--- src/rtl/overture_io_pkg.sv ---
// Shared defaults, status-word layout and CPU access decode type for the
// overture I/O hub.
package overture_io_pkg;

   localparam int DEF_WIDTH    = 8;
   localparam int DEF_CHANNELS = 4;
   localparam int DEF_DEPTH    = 4;

   // Status word: input-not-empty flags first, output-not-full flags after them.
   localparam int STAT_IN_OFS  = 0;

   function automatic int stat_out_ofs(input int channels);
      return STAT_IN_OFS + channels;
   endfunction

   typedef enum logic [1:0] {
      ACC_NONE   = 2'd0,
      ACC_STATUS = 2'd1,
      ACC_DATA   = 2'd2,
      ACC_BAD_CH = 2'd3
   } acc_kind_e;

endpackage

--- src/rtl/overture_io_fifo.sv ---
// First-word-fall-through FIFO with wrapping pointers and a flush that
// overrides any same-cycle push or pop.
module overture_io_fifo #(
   parameter int WIDTH = 8,
   parameter int DEPTH = 4
) (
   input  logic             clk,
   input  logic             reset,
   input  logic             flush_i,
   input  logic             push_i,
   input  logic [WIDTH-1:0] wdata_i,
   input  logic             pop_i,
   output logic [WIDTH-1:0] rdata_o,
   output logic             empty_o,
   output logic             full_o
);

   localparam int PW = $clog2(DEPTH);
   localparam int CW = PW + 1;

   logic [WIDTH-1:0] mem_q [DEPTH];
   logic [PW-1:0]    wr_ptr_q, wr_ptr_d;
   logic [PW-1:0]    rd_ptr_q, rd_ptr_d;
   logic [CW-1:0]    count_q, count_d;
   logic             do_push_s, do_pop_s;

   assign empty_o   = (count_q == {CW{1'b0}});
   assign full_o    = (count_q == CW'(DEPTH));
   assign rdata_o   = mem_q[rd_ptr_q];
   assign do_push_s = push_i & ~full_o;
   assign do_pop_s  = pop_i & ~empty_o;

   // Pointer and occupancy next-state
   always_comb begin
      wr_ptr_d = wr_ptr_q;
      rd_ptr_d = rd_ptr_q;
      count_d  = count_q;
      if (flush_i) begin
         wr_ptr_d = {PW{1'b0}};
         rd_ptr_d = {PW{1'b0}};
         count_d  = {CW{1'b0}};
      end else begin
         if (do_push_s) wr_ptr_d = wr_ptr_q + PW'(1);
         else           wr_ptr_d = wr_ptr_q;
         if (do_pop_s)  rd_ptr_d = rd_ptr_q + PW'(1);
         else           rd_ptr_d = rd_ptr_q;
         case ({do_push_s, do_pop_s})
            2'b10:   count_d = count_q + CW'(1);
            2'b01:   count_d = count_q - CW'(1);
            default: count_d = count_q;
         endcase
      end
   end

   always_ff @(posedge clk or posedge reset) begin
      if (reset) begin
         wr_ptr_q <= {PW{1'b0}};
         rd_ptr_q <= {PW{1'b0}};
         count_q  <= {CW{1'b0}};
         for (int i = 0; i < DEPTH; i++) mem_q[i] <= {WIDTH{1'b0}};
      end else begin
         wr_ptr_q <= wr_ptr_d;
         rd_ptr_q <= rd_ptr_d;
         count_q  <= count_d;
         if (!flush_i && do_push_s) mem_q[wr_ptr_q] <= wdata_i;
      end
   end

endmodule

--- src/rtl/overture_io_hub.sv ---
// CPU-facing I/O hub: per-channel input and output FIFOs, a stalling data
// port for the CPU and a status/flush register at the upper address half.
module overture_io_hub
   import overture_io_pkg::*;
#(
   parameter int WIDTH    = DEF_WIDTH,
   parameter int CHANNELS = DEF_CHANNELS,
   parameter int DEPTH    = DEF_DEPTH,
   localparam int AW      = $clog2(CHANNELS) + 1
) (
   input  logic                      clk,
   input  logic                      reset,
   input  logic                      cpu_rd,
   input  logic                      cpu_wr,
   input  logic [AW-1:0]             cpu_addr,
   input  logic [WIDTH-1:0]          cpu_wdata,
   output logic [WIDTH-1:0]          cpu_rdata,
   output logic                      stall,
   input  logic [CHANNELS-1:0]       in_valid,
   output logic [CHANNELS-1:0]       in_ready,
   input  logic [CHANNELS*WIDTH-1:0] in_data,
   output logic [CHANNELS-1:0]       out_valid,
   input  logic [CHANNELS-1:0]       out_ready,
   output logic [CHANNELS*WIDTH-1:0] out_data
);

   localparam int            OUT_OFS  = stat_out_ofs(CHANNELS);
   localparam logic [AW-1:0] CH_LIMIT = AW'(CHANNELS);

   acc_kind_e             acc_s;
   logic [AW-1:0]         ch_s;
   logic                  rd_s, wr_s;
   logic [CHANNELS-1:0]   sel_s;
   logic [CHANNELS-1:0]   in_empty_s, in_full_s, in_push_s, in_pop_s, in_flush_s;
   logic [CHANNELS-1:0]   out_empty_s, out_full_s, out_push_s, out_pop_s, out_flush_s;
   logic [WIDTH-1:0]      in_head_s [CHANNELS];
   logic [WIDTH-1:0]      head_sel_s, status_s;
   logic                  data_ne_s, stall_s;
   logic [WIDTH-1:0]      rdata_q, rdata_d;

   if (AW > 1) begin : g_ch_idx
      assign ch_s = {1'b0, cpu_addr[AW-2:0]};
   end else begin : g_ch_one
      assign ch_s = {AW{1'b0}};
   end

   // A simultaneous read and write is treated as the write alone.
   assign wr_s = cpu_wr;
   assign rd_s = cpu_rd & ~cpu_wr;

   // Access classification
   always_comb begin
      acc_s = ACC_NONE;
      if (!(cpu_rd || cpu_wr))    acc_s = ACC_NONE;
      else if (cpu_addr[AW-1])    acc_s = ACC_STATUS;
      else if (ch_s < CH_LIMIT)   acc_s = ACC_DATA;
      else                        acc_s = ACC_BAD_CH;
   end

   // FIFO control, stall and status word; all decisions use registered FIFO flags
   always_comb begin
      sel_s       = {CHANNELS{1'b0}};
      in_pop_s    = {CHANNELS{1'b0}};
      out_push_s  = {CHANNELS{1'b0}};
      in_flush_s  = {CHANNELS{1'b0}};
      out_flush_s = {CHANNELS{1'b0}};
      stall_s     = 1'b0;
      head_sel_s  = {WIDTH{1'b0}};
      data_ne_s   = 1'b0;
      status_s    = {WIDTH{1'b0}};
      for (int i = 0; i < CHANNELS; i++) begin
         sel_s[i]       = (acc_s == ACC_DATA) && (ch_s == AW'(i));
         in_pop_s[i]    = sel_s[i] & rd_s & ~in_empty_s[i];
         out_push_s[i]  = sel_s[i] & wr_s & ~out_full_s[i];
         in_flush_s[i]  = (acc_s == ACC_STATUS) & wr_s & cpu_wdata[STAT_IN_OFS + i];
         out_flush_s[i] = (acc_s == ACC_STATUS) & wr_s & cpu_wdata[OUT_OFS + i];
         stall_s        = stall_s | (sel_s[i] & ((wr_s & out_full_s[i]) | (rd_s & in_empty_s[i])));
         head_sel_s     = head_sel_s | ({WIDTH{sel_s[i]}} & in_head_s[i]);
         data_ne_s      = data_ne_s | (sel_s[i] & ~in_empty_s[i]);
         status_s[STAT_IN_OFS + i] = ~in_empty_s[i];
         status_s[OUT_OFS + i]     = ~out_full_s[i];
      end
   end

   // Read data next-state
   always_comb begin
      rdata_d = rdata_q;
      case (acc_s)
         ACC_STATUS: if (rd_s)              rdata_d = status_s;   else rdata_d = rdata_q;
         ACC_DATA:   if (rd_s && data_ne_s) rdata_d = head_sel_s; else rdata_d = rdata_q;
         ACC_BAD_CH: if (rd_s)              rdata_d = {WIDTH{1'b0}}; else rdata_d = rdata_q;
         default:                           rdata_d = rdata_q;
      endcase
   end

   always_ff @(posedge clk or posedge reset) begin
      if (reset) rdata_q <= {WIDTH{1'b0}};
      else       rdata_q <= rdata_d;
   end

   assign cpu_rdata = rdata_q;
   assign stall     = stall_s;
   assign in_ready  = ~in_full_s & {CHANNELS{~reset}};
   assign out_valid = ~out_empty_s;
   assign in_push_s = in_valid & in_ready;
   assign out_pop_s = out_ready & out_valid;

   for (genvar g = 0; g < CHANNELS; g++) begin : g_ch
      overture_io_fifo #(.WIDTH(WIDTH), .DEPTH(DEPTH)) u_in_fifo (
         .clk     (clk),
         .reset   (reset),
         .flush_i (in_flush_s[g]),
         .push_i  (in_push_s[g]),
         .wdata_i (in_data[g*WIDTH +: WIDTH]),
         .pop_i   (in_pop_s[g]),
         .rdata_o (in_head_s[g]),
         .empty_o (in_empty_s[g]),
         .full_o  (in_full_s[g])
      );

      overture_io_fifo #(.WIDTH(WIDTH), .DEPTH(DEPTH)) u_out_fifo (
         .clk     (clk),
         .reset   (reset),
         .flush_i (out_flush_s[g]),
         .push_i  (out_push_s[g]),
         .wdata_i (cpu_wdata),
         .pop_i   (out_pop_s[g]),
         .rdata_o (out_data[g*WIDTH +: WIDTH]),
         .empty_o (out_empty_s[g]),
         .full_o  (out_full_s[g])
      );
   end

endmodule
--- config.mk ---
export PLATFORM = asap7
export DESIGN_NAME = overture_io_hub
export DESIGN_NICKNAME = d
export VERILOG_FILES = /design/src/rtl/overture_io_pkg.sv /design/src/rtl/overture_io_fifo.sv /design/src/rtl/overture_io_hub.sv
export SDC_FILE = /design/constraint.sdc
export NUM_CORES = 1
export LEC_CHECK = 0
export BUFFER_PORTS_ARGS = -buffer_cell BUFx2_ASAP7_75t_R
export CAP_MARGIN = 25
export CORE_MARGIN = 1.5
export CORE_UTILIZATION = 30
export CORNER = BC
export CTS_CLUSTER_SIZE = 28
export DETAILED_ROUTE_END_ITERATION = 12
export SLEW_MARGIN = 20
export SYNTH_ARGS = -nofsm -noshare
export SYNTH_HDL_FRONTEND = slang
export SYNTH_SLANG_ARGS = --single-unit
--- constraint.sdc ---
# times in ps, capacitances in fF
create_clock -name clk -period 1075 [get_ports clk]
set_input_delay 215 -clock clk [delete_from_list [all_inputs] [get_ports clk]]
set_output_delay 215 -clock clk [all_outputs]
set_load 10 [all_outputs]
==> results.md, run 1 <==
* Final worst path period share at 0.586
* Via count at 17000
* Avg Inst Size Synth at 0.142 µm²
* Residual DRC count at 0
* Post-CTS Setup Bufs at 0
* Final Critical Period at 630 ps
* Slowest stage delay, CP at 38 ps
* CP cell instances: BUFx2 -> OR2x2 -> AND3x1 -> AO222x2 -> AO21x1 -> AO21x1 -> BUFx2
* Status: complete, no violations
* Routed vias/inst at 7.05
* Max Fclk at 1590 MHz
* Power per cell area at 7840 nW/µm²
* Root Driver: BUFx8
* CP Data Required Time at 860 ps
* Share of layout cells above drive strength 1 at 0.302
* CP arrival at 415 ps
* Die footprint at 1040 µm²
* Fillers at 3900
* Synth cell types at 40
* Detailed Place HPWL at 3960 µm
* Seq pwr share at 0.392
* Startpoint Class: input port
* First-pass iteration count of the detailed router at 4
* Worst IR Drop VDD at 2230 µV
* Worst r2r path cells at 5
* Slew @ Worst Pin at 214 ps
* Cell family with most CP delay: compound AO/OA/AOI/OAI gates
* Total of max-cap violations at 0
* Worst path slowest cell: AO222x2
* Int Power at 1.40 mW
* Synth area leaders: DFFASRHQNx1 (47%), NAND2x1 (12%), OA21x2 (11%), AO21x1 (4.2%), OA211x2 (4.0%)
* Post-CTS Hold Buffers at 0
* Setup crit end kind: output port
* Async SR Flop Fraction at 1.00
* Global-route wire length before repair at 8530 µm
* R2R Setup Slk at 794 ps
* CTS tree: done
* Top_reg_cell synth: DFFASRHQNx1
* Area Growth Syn to Fin at 11.0%
* Hold Fails Final Rpt at 0
* Clock slew seen by the registers of the worst setup and hold paths at 13 ps
* NetSw at 830 µW
* Final Power at 2.23 mW
* RSZ-0062 raised after global routing: no
* CP Max Fanout at 17
* Clock network power share at 0.156
* Final setup vio count at 0
* Clock Sinks at 320
* Post-cts sizing count at 0
* RR Endpoint: cpu_rdata[5]$_DFFE_PP0P_
* Crit path from: cpu_wr
* Gate power share at 0.452
* Worst setup path endpoint: stall
* CP Buf/Inv Count at 2
* Wire per inst at 2.32 µm
* Pin count of the biggest net entering global routing at 99
* Synth warnings at 1
* Total GRT Usage at 0.0632
* I/O pins at 104
* Post-place setup slack at 449 ps
* Final Skew at 6.33 ps
* Hold_ws at 48.3 ps
* Die width at 32.2 µm
* I/O Buffers at 103
* Routed wire length at 5570 µm
* Fraction of the yosys area taken by sequential cells at 0.473
* Initial core utilization at 0.304
* Clk Latency, worst-skew pair at 69 ps
* Vias in the first global route at 15300
* Total Neg Setup Slack at 0 ps
* Hold Crit Class: reg -> reg
* Nets at 2181
* CTS H-tree lvls at 1
* DR iter-0 viols at 434
* Max_slew headroom at 0.332
* CORE AREA at 842 µm²
* Max clock buf depth at 3
* Total congestion overflow at 0
* Crit. path cell count at 7
* Total CTS buffers at 18
* Max-slew violation count at 0
* Setup CP Type: in -> out
* Mapped cell area at 256 µm²
* Register area at 121 µm²
* Top cell type's share of synthesized area at 0.473
* Num rows at 107
* Sw frac at 0.373
* Gp weighted congestion at 0.568
* Die Y at 32.2 µm
* Synth area leader: DFFASRHQNx1
* Ant. Diodes at 0
* Multi-input gate area at 116 µm²
* Cells after Synth at 1804
* Final worst setup slack at 445 ps
* Lkg Pwr at 147 nW
* Flops & latches, synth at 320
* ANT nets after route at 0
* Reg-to-reg startpoint: g_ch[2].u_in_fifo.rd_ptr_q[1]$_DFFE_PP0P_
-- power by group through the flow --
stage	clock network [mW]	logic, mW	registers (mW)
floorplan	0	0.919	0.840
global placement	0	0.973	0.904
detailed placement	0	0.980	0.907
CTS	0.354	0.984	0.897
global route	0.366	1.05	0.886
finish	0.348	1.01	0.874
-- cell usage in the layout, fill, tap and decap left out, types with 4 or more instances in the layout --
cell type / count
AND2x2: 45
AND3x1: 36
AND4x1: 12
AO21x1: 122
AO221x1: 6
AO32x1: 6
AOI21x1: 8
BUFx10: 7
BUFx12: 6
BUFx16f: 17
BUFx2: 105
BUFx3: 4
BUFx8: 5
DFFASRHQNx1: 320
INVx1: 173
NAND2x1: 355
NOR2x1: 43
OA211x2: 87
OA21x2: 288
OA22x2: 5
OAI21x1: 27
OR2x2: 20
OR3x1: 39
OR4x1: 14
TIEHIx1: 320
XNOR2x2: 39
-- tightest hold or removal path, cell delays in order, from the launching register on --
cell and delay (ps):
DFFASRHQNx1 42, NAND2x1 7, OA21x2 12
-- routing by layer --
layer,share of wire,wire (µm),track usage,vias up
M1,-,-,-,6261
M2,0.38,2120,0.147,9804
M3,0.51,2820,0.132,795
M4,0.079,442,0.0141,112
M5,0.033,183,0.0139,0
M6,0,0,0,0
M7,0,0,0,-
-- state kept, by name, indices dropped and copies added, names as in the netlist --
register	flops
g_ch.u_in_fifo.mem_q	128
g_ch.u_out_fifo.mem_q	128
g_ch.u_in_fifo.count_q	12
g_ch.u_out_fifo.count_q	12
cpu_rdata	8
g_ch.u_in_fifo.rd_ptr_q	8
g_ch.u_in_fifo.wr_ptr_q	8
g_ch.u_out_fifo.rd_ptr_q	8
g_ch.u_out_fifo.wr_ptr_q	8
-- layout make-up --
class / count / area share
Clock buffer: 27 / 0.0249
Clock inverter: 5 / 0.00164
Inverter: 175 / 0.0272
Multi-Input combinational cell: 1173 / 0.407
Sequential cell: 320 / 0.427
Tap cell: 268 / 0.0275
Tie cell: 320 / 0.0492
Timing Repair Buffer: 118 / 0.0359
-- per-stage QoR --
step                cells  instance area (µm²)  utilization
finish               2406                  284        0.338
CTS                  2396                  282        0.335
global route         2406                  284        0.338
floorplan            2123                  270            -
detailed placement   2364                  275        0.326
global placement     2363                  274        0.326
-- worst min path at each step --
stage / from / end / slack (ps) / cells past startpoint
5_1_grt: g_ch[1].u_in_fifo.mem_q[1]$_DFFE_PP0P_ / g_ch[1].u_in_fifo.mem_q[1]$_DFFE_PP0P_ / 49 / 2
3_3_place_gp: g_ch[2].u_out_fifo.mem_q[20]$_DFFE_PP0P_ / g_ch[2].u_out_fifo.mem_q[20]$_DFFE_PP0P_ / 48 / 2
2_1_floorplan: g_ch[2].u_out_fifo.mem_q[16]$_DFFE_PP0P_ / g_ch[2].u_out_fifo.mem_q[16]$_DFFE_PP0P_ / 46 / 2
4_1_cts: g_ch[1].u_in_fifo.mem_q[6]$_DFFE_PP0P_ / g_ch[1].u_in_fifo.mem_q[6]$_DFFE_PP0P_ / 48 / 2
3_5_place_dp: g_ch[1].u_in_fifo.mem_q[6]$_DFFE_PP0P_ / g_ch[1].u_in_fifo.mem_q[6]$_DFFE_PP0P_ / 48 / 2
6_report: g_ch[2].u_in_fifo.mem_q[5]$_DFFE_PP0P_ / g_ch[2].u_in_fifo.mem_q[5]$_DFFE_PP0P_ / 48 / 2
-- logic make-up after synthesis --
group           count (synthesis)  share of synthesized area
buf+inv                       310                     0.0749
flops                         320                      0.473
simple gates                  579                      0.202
compound gates                554                      0.224
xor+xnor                       40                     0.0250
other cells                     1                   0.000171
-- synthesized netlist by cell type (2+ instances only) --
library cell,number
OA22x2,5
BUFx2,98
OR3x1,39
NAND2x1,355
INVx1,173
OAI21x1,27
BUFx6f,7
BUFx12f,4
AND4x1,12
OR4x1,14
DFFASRHQNx1,320
AO21x1,122
OA211x2,87
OA21x2,288
AO32x1,6
AND3x1,36
NOR3x1,2
INVx2,2
NAND2x2,2
AO221x1,6
OR2x2,20
AOI21x1,8
NOR2x1,43
AND2x2,45
XNOR2x2,39
OR5x1,3
AO222x2,2
NAND3x1,3
BUFx3,25
No activity file was read; power rests on OpenSTA's default activity.
==> run 2, diff against run 1 <==
- clock period: 1075 -> 540 ps (I/O delays scaled with it)
==> run 2 against run 1 <==
Net effect: wire length stayed put; non-clock buffer count stayed put; hold slack worse by 0.13 ps; via count is 0.34% lower; global-route usage hardly changed; critical path type unchanged; critical endpoint unchanged; largest power group unchanged.
==> results.md, run 2 (synthesized netlist as in run 1, its figures left out) <==
* Slew @ Worst Pin at 219 ps (+5.48 ps)
* I/O Buffers at 103 (unchanged)
* Max-slew violation count at 0 (unchanged)
* Wire per inst at 2.32 µm (about the same)
* Final worst path period share at 0.771
* Hold Fails Final Rpt at 0 (unchanged)
* Total Neg Setup Slack at 0 ps (unchanged)
* CTS tree: done
* Lkg Pwr at 147 nW (about the same)
* I/O pins at 104 (unchanged)
* Post-place setup slack at 129 ps (-320 ps)
* Residual DRC count at 0 (unchanged)
* Final Skew at 7.72 ps (+1.38 ps)
* Pin count of the biggest net entering global routing at 113 (+14%)
* Seq pwr share at 0.394 (+0.002)
* Max Fclk at 2400 MHz
* Clk Latency, worst-skew pair at 70 ps (about the same)
* Status: complete, no violations
* Slowest stage delay, CP at 38 ps (about the same)
* Ant. Diodes at 0 (unchanged)
* Fin util at 0.337 (about the same)
* Worst IR Drop VDD at 3330 µV (+49%)
* Post-CTS Hold Buffers at 0 (unchanged)
* Via count at 16900 (-0.34%)
* Post-DP Area at 274 µm² (about the same)
* CORE AREA at 842 µm² (unchanged)
* NetSw at 1.64 mW (+98%)
* Worst path slowest cell: AO222x2
* Startpoint Class: input port
* Max clock buf depth at 3 (unchanged)
* CTS H-tree lvls at 1 (unchanged)
* Hold Crit Class: reg -> reg
* Detailed Place HPWL at 3910 µm (-1.2%)
* Final setup vio count at 0 (unchanged)
* Die footprint at 1040 µm² (unchanged)
* Initial core utilization at 0.304 (unchanged)
* Total congestion overflow at 0 (unchanged)
* Total GRT Usage at 0.0633 (+0.0000889)
* CP arrival at 308 ps (-107 ps)
* R2R Setup Slk at 265 ps (-529 ps)
* Global-route wire length before repair at 8540 µm (+0.19%)
* ANT nets after route at 0 (unchanged)
* Hold_ws at 48.1 ps (-0.127 ps)
* Sw frac at 0.372 (-0.000639)
* Die Y at 32.2 µm (unchanged)
* RSZ-0062 raised after global routing: no
* Post-CTS Setup Bufs at 0 (unchanged)
* Nets at 2181 (unchanged)
* Clock slew seen by the registers of the worst setup and hold paths at 18 ps (+5 ps)
* Clock Sinks at 320 (unchanged)
* Int Power at 2.77 mW (+98%)
* Setup CP Type: in -> out
* Root Driver: BUFx8
* Die width at 32.2 µm (unchanged)
* Clock network power share at 0.154 (-0.002)
* CP Data Required Time at 432 ps (-428 ps)
* Gate power share at 0.452 (about the same)
* Post-route cell area at 284 µm² (about the same)
* Routed wire length at 5570 µm (unchanged)
* Final Critical Period at 416 ps
* Gp weighted congestion at 0.564 (-0.60%)
* CP Max Fanout at 17 (unchanged)
* CP cell instances: BUFx2 -> OR2x2 -> AND3x1 -> AO222x2 -> AO21x1 -> AO21x1 -> BUFx2
* Total of max-cap violations at 0 (unchanged)
* Most common cell after layout, fill and taps aside: NAND2x1
* Post-cts sizing count at 0 (unchanged)
* Vias in the first global route at 15000 (-1.5%)
* Total CTS buffers at 18 (unchanged)
* First-pass iteration count of the detailed router at 4 (unchanged)
* Num rows at 107 (unchanged)
* Setup crit end kind: output port
* Final worst setup slack at 124 ps (-321 ps)
* Max_slew headroom at 0.314 (-0.0171)
* Share of layout cells above drive strength 1 at 0.301 (-0.000653)
* Area Growth Syn to Fin at 10.9% (about the same)
* Top Registers: g_ch.u_in_fifo.mem_q x128, g_ch.u_out_fifo.mem_q x128
* Routed vias/inst at 7.04 (-0.25%)
* Most frequent cells in the layout: NAND2x1 (355), DFFASRHQNx1 (320), TIEHIx1 (320), OA21x2 (288), INVx1 (173)
* Power per cell area at 15500 nW/µm² (+98%)
* DR iter-0 viols at 338 (-22%)
[run 2: cell count changes in the layout (fill, tap and decap cells not counted), sizes merged]
cell / previous run / this run
INV: 180 / 178
[run 2: power groups by stage]
| stage | registers (mW) | clock network (mW) | logic, mW |
|---|---|---|---|
| floorplan | 1.66 | 0 | 1.83 |
| global placement | 1.80 | 0 | 1.93 |
| CTS | 1.78 | 0.691 | 1.95 |
| detailed placement | 1.80 | 0 | 1.95 |
| finish | 1.74 | 0.680 | 1.99 |
| global route | 1.77 | 0.714 | 2.08 |
[run 2: worst max-delay path, delay by kind of cell]
kind	cells	cell delay (ps)
and+or+nand+nor	2	62
AOI/OAI and AO/OA	3	73
buffers and inverters	2	55
[run 2: final timing paths]
check / depth (start not counted) / end / startpoint
min reg2reg: 2 / g_ch[2].u_in_fifo.mem_q[9]$_DFFE_PP0P_ / g_ch[2].u_in_fifo.mem_q[9]$_DFFE_PP0P_
max: 7 / stall / cpu_wr
max in group asynchronous: 4 / g_ch[0].u_out_fifo.mem_q[15]$_DFFE_PP0P_ / reset
min: 2 / g_ch[2].u_in_fifo.mem_q[9]$_DFFE_PP0P_ / g_ch[2].u_in_fifo.mem_q[9]$_DFFE_PP0P_
min in group asynchronous: 2 / g_ch[3].u_in_fifo.mem_q[2]$_DFFE_PP0P_ / reset
max reg2reg: 5 / cpu_rdata[0]$_DFFE_PP0P_ / g_ch[2].u_in_fifo.rd_ptr_q[1]$_DFFE_PP0P_
[run 2: metal layers]
metal	vias up	global-route usage	part of all wire	wire length, µm
M1	6259	-	-	-
M2	9728	0.148	0.39	2170
M3	811	0.132	0.50	2790
M4	117	0.0137	0.076	423
M5	0	0.0132	0.033	183
M6	0	0	0	0
M7	-	0	0	0
[run 2: per-stage QoR]
step,cells,total power [mW]
6_report,2404,4.42
3_3_place_gp,2363,3.73
2_1_floorplan,2123,3.49
5_1_grt,2404,4.57
4_1_cts,2393,4.43
3_5_place_dp,2363,3.75
[run 2: final cells by class]
class / count / area [µm²]
Clock buffer: 27 / 6.98
Clock inverter: 3 / 0.277
Fill cell: 3915 / 558
Inverter: 175 / 7.74
Multi-Input combinational cell: 1173 / 116
Sequential cell: 320 / 121
Tap cell: 268 / 7.81
Tie cell: 320 / 14.0
Timing Repair Buffer: 118 / 10.3
==> run 3, diff against run 2 <==
- clock period: 540 -> 390 ps (I/O delays scaled with it)
==> run 3 against run 2 <==
Net effect: hold slack got worse by 24 ps; setup slack got worse by 79 ps; global-route usage decreased by 0.054 points; critical path type is now reg -> out; critical endpoint is now out_data[14].
==> results.md, run 3 (synthesized netlist as in run 1, its figures left out) <==
* Die width at 32.2 µm (unchanged)
* Setup crit end kind: output port
* Final setup vio count at 0 (unchanged)
* Pin count of the biggest net entering global routing at 68 (-40%)
* Max_slew headroom at 0.405 (+0.0902)
* Setup CP Type: reg -> out
* Worst IR Drop VDD at 6060 µV (+82%)
* CP Max Fanout at 11 (-6)
* Post-cts sizing count at 0 (unchanged)
* Wire per inst at 2.30 µm (-0.75%)
* CP Buf/Inv Count at 2 (unchanged)
* Final Power at 6.06 mW (+37%)
* Total of max-cap violations at 0 (unchanged)
* RSZ-0062 raised after global routing: no
* Global-route wire length before repair at 8500 µm (-0.46%)
* CTS tree: done
* Die Y at 32.2 µm (unchanged)
* Max clock buf depth at 3 (unchanged)
* Routed wire length at 5540 µm (-0.63%)
* Share of layout cells above drive strength 1 at 0.302 (+0.000980)
* Cell family with most CP delay: flip-flops
* Clk Latency, worst-skew pair at 69 ps (about the same)
* Worst path slowest cell: DFFASRHQNx1
* Num rows at 107 (unchanged)
* Area Growth Syn to Fin at 10.5%
* Cells after DPL at 2375 (+0.51%)
* CP Data Required Time at 312 ps (-120 ps)
* Post-place setup slack at 48.9 ps (-80.0 ps)
* Max Fclk at 2890 MHz
* Power per cell area at 21400 nW/µm² (+38%)
* Most frequent cells in the layout: NAND2x1 (355), DFFASRHQNx1 (320), TIEHIx1 (320), OA21x2 (288), INVx1 (173)
* Post-CTS Hold Buffers at 0 (unchanged)
* Via count at 16800 (-0.65%)
* Detailed Place HPWL at 3940 µm (+0.90%)
* Total GRT Usage at 0.0627 (-0.000538)
* Residual DRC count at 0 (unchanged)
* DR iter-0 viols at 397 (+17%)
* Most common cell after layout, fill and taps aside: NAND2x1
* Max-slew violation count at 0 (unchanged)
* CORE AREA at 842 µm² (unchanged)
* Routed vias/inst at 6.98 (-0.77%)
* Final worst setup slack at 44.6 ps (-79.4 ps)
* Total Neg Setup Slack at 0 ps (unchanged)
* Clock slew seen by the registers of the worst setup and hold paths at 15 ps (-4 ps)
* Fin cells at 2407 (+0.12%)
* Nets at 2184 (+0.14%)
* Post-CTS Setup Bufs at 0 (unchanged)
* ANT nets after route at 0 (unchanged)
* Lkg Pwr at 144 nW (-1.9%)
* Vias in the first global route at 14900 (-0.90%)
* Post-DP Area at 276 µm² (+0.38%)
* Slowest stage delay, CP at 70 ps (+32 ps)
* Total congestion overflow at 0 (unchanged)
* Root Driver: BUFx8
* Final Skew at 7.17 ps (-0.543 ps)
* First-pass iteration count of the detailed router at 4 (unchanged)
* Total CTS buffers at 19 (+1)
* Die footprint at 1040 µm² (unchanged)
* Post-route cell area at 283 µm² (-0.36%)
* Startpoint Class: flop
* Gp weighted congestion at 0.575 (+1.8%)
* Top Registers: g_ch.u_in_fifo.mem_q x128, g_ch.u_out_fifo.mem_q x128
* I/O pins at 104 (unchanged)
* Clock Sinks at 320 (unchanged)
* I/O Buffers at 103 (unchanged)
* CTS H-tree lvls at 1 (unchanged)
* Hold Crit Class: in -> reg
* Hold Fails Final Rpt at 0 (unchanged)
* Ant. Diodes at 0 (unchanged)
* Initial core utilization at 0.304 (unchanged)
* Slew @ Worst Pin at 190 ps (-28.9 ps)
* Status: complete, no violations
* CP cell instances: INVx1 -> OA211x2 -> AO21x1 -> BUFx2
* Final worst path period share at 0.886
* Final Critical Period at 345 ps
* CP arrival at 267 ps (-41 ps)
-- run 3: worst reg2reg max path, stage delays in order (launching register included) --
cell         delay [ps]
DFFASRHQNx1          64
AND2x2               30
AO211x2              29
OR2x2                27
OR3x1                58
NAND2x1              29
OA21x2               18
-- run 3: per-stage QoR --
stage,hold slack [ps],util
global route,21.4,0.336
detailed placement,47.7,0.327
CTS,20.8,0.336
finish,24.0,0.336
global placement,47.6,0.327
floorplan,46.1,-
-- run 3: layer usage --
layer  GRT usage  part of all wire  wire [µm]  vias up
M1             -                 -          -     6265
M2         0.147              0.39       2150     9652
M3         0.130              0.50       2770      768
M4        0.0121             0.072        397      120
M5        0.0158             0.040        222        0
M6             0                 0          0        0
M7             0                 0          0        -
-- run 3: path summary, 6_finish.rpt --
check / from / to / slack (ps) / depth (start not counted)
max in group asynchronous: reset / g_ch[0].u_out_fifo.mem_q[15]$_DFFE_PP0P_ / 250 / 3
max: g_ch[1].u_out_fifo.rd_ptr_q[0]$_DFFE_PP0P_ / out_data[14] / 45 / 4
max reg2reg: g_ch[1].u_in_fifo.count_q[0]$_DFFE_PP0P_ / g_ch[1].u_in_fifo.mem_q[1]$_DFFE_PP0P_ / 120 / 6
min in group asynchronous: reset / g_ch[2].u_in_fifo.count_q[1]$_DFFE_PP0P_ / 33 / 2
min: in_data[20] / g_ch[2].u_in_fifo.mem_q[28]$_DFFE_PP0P_ / 24 / 2
min reg2reg: g_ch[2].u_in_fifo.mem_q[14]$_DFFE_PP0P_ / g_ch[2].u_in_fifo.mem_q[14]$_DFFE_PP0P_ / 48 / 2
-- run 3: layout make-up --
cell class                 instances  area, µm²
multi-input combinational       1173        116
tap                              268       7.81
timing repair buffer             120       9.29
inverter                         175       7.74
tie                              320       14.0
clock buffer                      24       6.39
fill                            3873        559
clock inverter                     7      0.860
sequential                       320        121
-- run 3: report_power, final --
| group | leakage, nW | switching, mW | internal [mW] |
|---|---|---|---|
| clock | 6.80 | 0.450 | 0.469 |
| sequential | 39.3 | 0.462 | 1.92 |
| combinational | 98.4 | 1.37 | 1.39 |
